--- src/rtl/pdp8_pkg.sv ---
// Shared definitions for the PDP-8 Operate Group 1 datapath.
package pdp8_pkg;

  typedef enum logic [2:0] {
    ST_IDLE = 3'd0,
    ST_CLR  = 3'd1,
    ST_CMP  = 3'd2,
    ST_INC  = 3'd3,
    ST_ROT  = 3'd4,
    ST_FIN  = 3'd5
  } state_t;

  // IR bit positions within the Group 1 microinstruction
  localparam int unsigned IR_CLA = 7;
  localparam int unsigned IR_CLL = 6;
  localparam int unsigned IR_CMA = 5;
  localparam int unsigned IR_CML = 4;
  localparam int unsigned IR_RAR = 3;
  localparam int unsigned IR_RAL = 2;
  localparam int unsigned IR_BSW = 1;
  localparam int unsigned IR_IAC = 0;

  // Rotater op codes {RAR,RAL,TWICE/BSW}
  localparam logic [2:0] ROP_NOP = 3'b000;
  localparam logic [2:0] ROP_RAR = 3'b100;
  localparam logic [2:0] ROP_RAL = 3'b010;
  localparam logic [2:0] ROP_RTR = 3'b101;
  localparam logic [2:0] ROP_RTL = 3'b011;
  localparam logic [2:0] ROP_BSW = 3'b001;

  // First enabled event strictly after 'from' (events ordered CLR,CMP,INC,ROT);
  // FIN when none remain. With skip=0 every event counts as enabled.
  function automatic state_t next_event(input state_t from, input logic [7:0] irq,
                                        input logic skip);
    logic [3:0]  en;
    logic        found;
    int unsigned first;
    state_t      nxt;
    en[0] = ~skip | irq[IR_CLA] | irq[IR_CLL];
    en[1] = ~skip | irq[IR_CMA] | irq[IR_CML];
    en[2] = ~skip | irq[IR_IAC];
    en[3] = ~skip | irq[IR_RAR] | irq[IR_RAL] | irq[IR_BSW];
    first = int'(from);
    found = 1'b0;
    nxt   = ST_FIN;
    for (int unsigned i = 0; i < 4; i++) begin
      if (!found && i >= first && en[i[1:0]]) begin
        nxt   = state_t'(3'(i + 1));
        found = 1'b1;
      end
    end
    return nxt;
  endfunction

endpackage

--- src/rtl/opr1_sequencer.sv ---
// PDP-8 Operate Group 1 sequencer: owns AC/Link and steps CLR, CMP, INC, ROT.
module opr1_sequencer
  import pdp8_pkg::*;
#(
  parameter bit SKIP_EMPTY = 1'b1
) (
  input  logic        SYSCLK,
  input  logic        RESET,
  input  logic        START,
  input  logic [11:0] IR,
  input  logic        AC_LD,
  input  logic [11:0] AC_DIN,
  input  logic        L_DIN,
  input  logic [11:0] ROT_AO,
  input  logic        ROT_LO,
  output logic [2:0]  ROT_OP,
  output logic [11:0] ROT_AI,
  output logic        ROT_LI,
  output logic        ROT_OE,
  output logic [11:0] AC,
  output logic        L,
  output logic        BUSY,
  output logic        DONE
);

  state_t      r_state, w_state_nxt;
  logic [7:0]  r_irq, w_irq_nxt;
  logic [11:0] r_ac, w_ac_nxt;
  logic        r_l, w_l_nxt;
  logic [12:0] w_inc;
  logic        w_unused_ir_hi;

  // Opcode field is guaranteed by the controller and intentionally ignored
  assign w_unused_ir_hi = ^IR[11:8];

  // State and datapath registers
  always_ff @(posedge SYSCLK) begin
    if (RESET) begin
      r_state <= ST_IDLE;
      r_irq   <= '0;
      r_ac    <= '0;
      r_l     <= 1'b0;
    end else begin
      r_state <= w_state_nxt;
      r_irq   <= w_irq_nxt;
      r_ac    <= w_ac_nxt;
      r_l     <= w_l_nxt;
    end
  end

  // Next-state and per-event AC/Link update
  always_comb begin
    w_state_nxt = r_state;
    w_irq_nxt   = r_irq;
    w_ac_nxt    = r_ac;
    w_l_nxt     = r_l;
    w_inc       = {1'b0, r_ac} + 13'd1;
    unique case (r_state)
      ST_IDLE: begin
        // An external load wins over a coincident START, which is dropped
        if (AC_LD) begin
          w_ac_nxt = AC_DIN;
          w_l_nxt  = L_DIN;
        end else if (START) begin
          w_irq_nxt   = IR[7:0];
          w_state_nxt = next_event(ST_IDLE, IR[7:0], SKIP_EMPTY);
        end
      end
      ST_CLR: begin
        if (r_irq[IR_CLA]) w_ac_nxt = '0;
        if (r_irq[IR_CLL]) w_l_nxt = 1'b0;
        w_state_nxt = next_event(ST_CLR, r_irq, SKIP_EMPTY);
      end
      ST_CMP: begin
        if (r_irq[IR_CMA]) w_ac_nxt = ~r_ac;
        if (r_irq[IR_CML]) w_l_nxt = ~r_l;
        w_state_nxt = next_event(ST_CMP, r_irq, SKIP_EMPTY);
      end
      ST_INC: begin
        if (r_irq[IR_IAC]) begin
          w_ac_nxt = w_inc[11:0];
          w_l_nxt  = r_l ^ w_inc[12];
        end
        w_state_nxt = next_event(ST_INC, r_irq, SKIP_EMPTY);
      end
      ST_ROT: begin
        if (|r_irq[IR_RAR:IR_BSW]) begin
          w_ac_nxt = ROT_AO;
          w_l_nxt  = ROT_LO;
        end
        w_state_nxt = ST_FIN;
      end
      ST_FIN:  w_state_nxt = ST_IDLE;
      default: w_state_nxt = ST_IDLE;
    endcase
  end

  assign ROT_OP = (r_state == ST_ROT) ? r_irq[IR_RAR:IR_BSW] : ROP_NOP;
  assign ROT_OE = (r_state == ST_ROT);
  assign ROT_AI = r_ac;
  assign ROT_LI = r_l;
  assign AC     = r_ac;
  assign L      = r_l;
  assign BUSY   = (r_state != ST_IDLE);
  assign DONE   = (r_state == ST_FIN);

endmodule

--- config.mk ---
export PLATFORM = ihp-sg13g2
export DESIGN_NAME = opr1_sequencer
export DESIGN_NICKNAME = d
export VERILOG_FILES = /design/src/rtl/pdp8_pkg.sv /design/src/rtl/opr1_sequencer.sv
export SDC_FILE = /design/constraint.sdc
export NUM_CORES = 1
export LEC_CHECK = 0
export ABC_AREA = 1
export CORE_MARGIN = 20
export CORE_UTILIZATION = 51
export CTS_BUF_LIST = sg13g2_buf_2 sg13g2_buf_4 sg13g2_buf_8
export DETAILED_ROUTE_END_ITERATION = 10
export DONT_BUFFER_PORTS = 1
export GPL_ROUTABILITY_DRIVEN = 1
export PLACE_DENSITY_LB_ADDON = 0.15
export REMOVE_ABC_BUFFERS = 1
export SYNTH_ARGS = -nofsm -noshare
export SYNTH_HDL_FRONTEND = slang
export SYNTH_SLANG_ARGS = --single-unit
--- constraint.sdc ---
create_clock -name SYSCLK -period 2.2 [get_ports SYSCLK]
set_clock_uncertainty 0.1 [all_clocks]
set_input_delay 0.44 -clock SYSCLK [delete_from_list [all_inputs] [get_ports SYSCLK]]
set_output_delay 0.44 -clock SYSCLK [all_outputs]
set_load 0.005 [all_outputs]
After elaboration in Yosys (flattened, before gate mapping)

Index checks and enable logic that the tools add are counted.

Bits in registers: 24
Bits in latches: 0
Output and inout port bits: 32
Memory bits (read-only): 0
RAM bits: 0
Input port bits: 42
Memories kept: 0

Equality and inequality tests: 14
Reduce and logical (&&, ||, !) cells: 20
Shifts and indexed selects: 0
Multiply operators: 0
Muxes and demuxes: 44
Divide/modulo/power cells: 0
Add/sub/neg operators: 1
Bitwise operators: 11
Magnitude comparators: 0

Operators by type and width:

| operator                                                        | number |
|---|---|
| 12-bit 2-to-1 mux                                               | 5 |
| 12-bit one-hot mux with 5 select lines                          | 1 |
| 3-bit 2-to-1 mux                                                | 12 |
| 1-bit 2-to-1 mux                                                | 24 |
| 2-bit != test, second input constant                            | 8 |
| 3-bit one-hot mux with 5 select lines                           | 1 |
| 12-bit by 1-bit adder with 13-bit output, second input constant | 1 |
| 12-bit NOT                                                      | 1 |
| 6-bit AND reduction                                             | 2 |
| 1-bit bitwise OR                                                | 7 |
| 3-bit by 2-bit == test with 1-bit output, second input constant | 2 |
| 3-bit == test, second input constant                            | 2 |
| 1-bit logical AND                                               | 6 |
| 1-bit logical NOT                                               | 6 |
| 1-bit one-hot mux with 5 select lines                           | 1 |
| 5-bit nonzero test                                              | 1 |
| 3-bit by 1-bit == test with 1-bit output, second input constant | 1 |
| 3-bit logical NOT                                               | 1 |
| 3-bit AND reduction                                             | 1 |
| 3-bit nonzero test                                              | 1 |
| 3-bit OR reduction                                              | 1 |
| 2-bit by 1-bit != test with 1-bit output, second input constant | 1 |
| 1-bit NOT                                                       | 2 |
| 2-bit AND reduction                                             | 1 |
| 1-bit XOR                                                       | 1 |

Logic depth before layout (Yosys ltp)

Word-level depth: 23
Mapped depth: 11
Depth with buffers taken out: 10

Worst setup path after synthesis

No wires, ideal clock.

Path kind: reg-to-reg
Start point: reg r_ac[0], in the netlist AC[0]
End point: reg r_l, in the netlist L
Clock period less this slack: 1.419 ns
Slack: 0.781 ns
Arrival: 1.198 ns
Setup time: 0.121 ns
Stages on the path, launching flop included: 10
Path through: dfrbpq_1 nand3_1 nor3_2 nand4_1 nor3_2 nand3_1 nand2_1 nand2_2 nand2_2 a21oi_2

Longest elaborated chain between the ends: 4

Ends and longest elaborated chain:

| item                                     | line                 | RTL |
|---|---|---|
| start, declared                          | opr1_sequencer.sv:28 | `logic [11:0] r_ac, w_ac_nxt;` |
| start signal, assigned                   | opr1_sequencer.sv:46 | `r_ac <= w_ac_nxt;` |
| 12-bit by 1-bit adder with 13-bit output | opr1_sequencer.sv:57 | `w_inc = {1'b0, r_ac} + 13'd1;` |
| 1-bit XOR                                | opr1_sequencer.sv:82 | `w_l_nxt = r_l ^ w_inc[12];` |
| 1-bit 2-to-1 mux                         | opr1_sequencer.sv:80 | `if (r_irq[IR_IAC]) begin` |
| 1-bit one-hot mux with 5 select lines    | opr1_sequencer.sv:58 | `unique case (r_state)` |
| end signal, assigned                     | opr1_sequencer.sv:47 | `r_l <= w_l_nxt;` |
| end, declared                            | opr1_sequencer.sv:29 | `logic r_l, w_l_nxt;` |

Every way passes these cells. The select of a mux whose other input is x is not followed.
A chain may end at the register's enable or synchronous reset.

Worst setup path after layout

Same ends and word-level chain as after synthesis.

==> out/results.ini <==
[route]
wl_metal4_um = 42
antenna_left = 0
metal2_length_um = 3360
drc_errors = 0
dr_wl_metal3_um = 2710
firstDrtPassIters = 4
drt-initial-drc-count = 86
via_count = 1496
wl_per_cell_um = 24.3
wirelength_um = 6120
vias_per_cell = 5.94

[layout]
nNetsFinal = 296
n_fill_cell = 343
drive_above_1_share_pct = 5.95
final_core_util_pct = 57.9
syn_to_final_growth_pct = 6.04
diodes = 0

[global_route]
grt_overflow = 0
grt_pass1_vias = 1478
grt_max_degree = 9
grt_pass1_wl_um = 9620
grt_usage_pct = 6.47
antenna_found_initial = 0

[synth]
synth_ff_type = dfrbpq_1
yosysMostFrequentCell = inv_1
yosys_warnings = 1
yosysTopAreaCellShare_pct = 39.6
yosysUniqueCellTypes = 26
synthTopCellsByArea = dfrbpq_1 40%, a21oi_1 7.6%, o21ai_1 7.3%, nor2_1 6.1%, a221oi_1 5.4%
ys_seq_elements = 24
synth.avg_cell_area_um2 = 12.9
syn-cell-area_um2 = 2970
synth-seq-area-share_pct = 39.6
synthTopCellsByCount = 27 x inv_1, 25 x a21oi_1, 25 x nor2_1
postSynthCellCount = 231
yosys.area.top_type = dfrbpq_1

[clock_tree]
cts_max_level = 2
cts_root_buf = buf_4
clk_pin_slew_worst_paths_ps = 50
holdBufCountCts = 0
cts_max_path_buffers = 2
cts_sinks = 24
cts_resized = 0
cts_setup_buffers = 0
cts_tree = done
insertion_delay_ps = 200
cts_buffers = 5

[power]
peakVddDrop_mv = 2.67
power_density_nw_per_um2 = 358
leakagePower_nw = 146
finalPower_w = 0.00113

[place]
place_congestion = 0.577
place_ws_ps = 549
hpwl_um = 5030
portBuffers = 0

[critical_path]
critPathKind = reg -> reg
cp.required_ps = 2180
critPathArrivalTime_ps = 1650
crit_end = L$_SDFFE_PP0P_
r2r-end = L$_SDFFE_PP0P_
startpoint_type = flip-flop
cp_slowest_cell = dfrbpq_1
reg2reg_depth = 9
r2r_setup_slack_ps = 530
r2r_start = AC[0]$_SDFFE_PP0P_
crit_chain = nand3_1 -> nor3_2 -> nand4_1 -> nor3_2 -> nand3_1 -> nand2_1 -> nand2_2 -> nand2_2 -> a21oi_2
crit_path_start = AC[0]$_SDFFE_PP0P_
cp-end-kind = flip-flop
max_stage_delay_ps = 270
path_max_fanout = 7

[floorplanning]
dieHeight_um = 116
num_io_pins = 74
rows = 19
die_w_um = 116
initial_core_util_pct = 54.6
core_area_um2 = 5450
nWellTaps = 0
dieArea_um2 = 13500

[sta]
drv_fanout = 0
slew_viol_final = 0
fin_crit_ps = 1670
setup_viol = 0
hold_viol = 0
max_freq_ghz = 0.598
rsz0062_at_grt = false
finalCritPeriodShare_pct = 76.0
fin_ws_ps = 528
slew_headroom_pct = 88.9
tightestPinTransition_ps = 278
setup_tns_ps = 0

[run_status]
status = completed

[min_path]
hp-class = in -> reg

[run]
maxCapViolCount = 0

[through the flow]
stage / std cells / hold slack, ps / area, µm²
6_report: 252 / 190 / 3150
5_1_grt: 252 / 167 / 3150
4_1_cts: 252 / 182 / 3150
3_5_place_dp: 247 / 189 / 3080
3_3_place_gp: 247 / 192 / 3080
2_1_floorplan: 233 / 170 / 2980
[metal layers]
layer / track usage, % / share of wire [%] / vias up
Metal5: 0 / 0.065 / -
Metal4: 0 / 0.69 / 2
Metal3: 9.64 / 44 / 16
Metal2: 17.2 / 55 / 653
Metal1: - / - / 825
[worst min path at each step]
stage / slack [ps] / startpoint / depth (start not counted) / to
5_1_grt: 170 / RESET / 1 / L$_SDFFE_PP0P_
6_report: 190 / RESET / 1 / L$_SDFFE_PP0P_
2_1_floorplan: 170 / r_irq[6]$_SDFFE_PP0P_ / 2 / r_irq[6]$_SDFFE_PP0P_
3_5_place_dp: 190 / r_irq[6]$_SDFFE_PP0P_ / 2 / r_irq[6]$_SDFFE_PP0P_
3_3_place_gp: 190 / r_irq[6]$_SDFFE_PP0P_ / 2 / r_irq[6]$_SDFFE_PP0P_
4_1_cts: 180 / RESET / 1 / L$_SDFFE_PP0P_
[where the power goes]
group	internal, W	switching [W]
Clock	0.0000839	0.0000932
Sequential	0.000676	0.0000499
Combinational	0.0000803	0.000145
Total	0.000840	0.000288
[area by class of cell]
type / instances / area, µm² / area share (%)
flip-flops and latches: 24 / 1180 / 37.3
inverters: 29 / 161 / 5.12
repair buffers: 14 / 102 / 3.22
clock buffers: 5 / 72.6 / 2.30
multi-input cells: 156 / 1470 / 46.5
tie cells: 24 / 174 / 5.53
[flip-flops by register name, indices dropped and copies added, names as in the netlist]
name and cells:
AC 12, r_irq 8, r_state 3, L 1
[cells in the final DEF (no fill, tap or decap), drive strengths merged]
cell type,instances
a221oi,11
tiehi,24
nand4,3
nor2b,5
inv,29
a22oi,9
nor4,1
nand3,11
nor3,8
dfrbpq,24
a21oi,26
nor2,26
and3,3
nand2,23
buf,19
nand2b,1
and2,3
o21ai,24
nand3b,2
[cell families (layout without fill, tap and decap cells)]
family | after synthesis | count (layout) | share of synthesized area (%)
AO/OA/AOI/OAI | 70 | 70 | 24.1
buffers and inverters | 50 | 48 | 10.9
flip-flops | 24 | 24 | 39.6
other | 1 | 24 | 0.244
AND/OR/NAND/NOR | 86 | 86 | 25.2
[critical path, delay by kind of cell, from the launching register on]
kind | cells | cell delay, ps
flops | 1 | 270
compound gates | 1 | 50
simple gates | 8 | 1150
No activity file was read; power rests on OpenSTA's default activity.
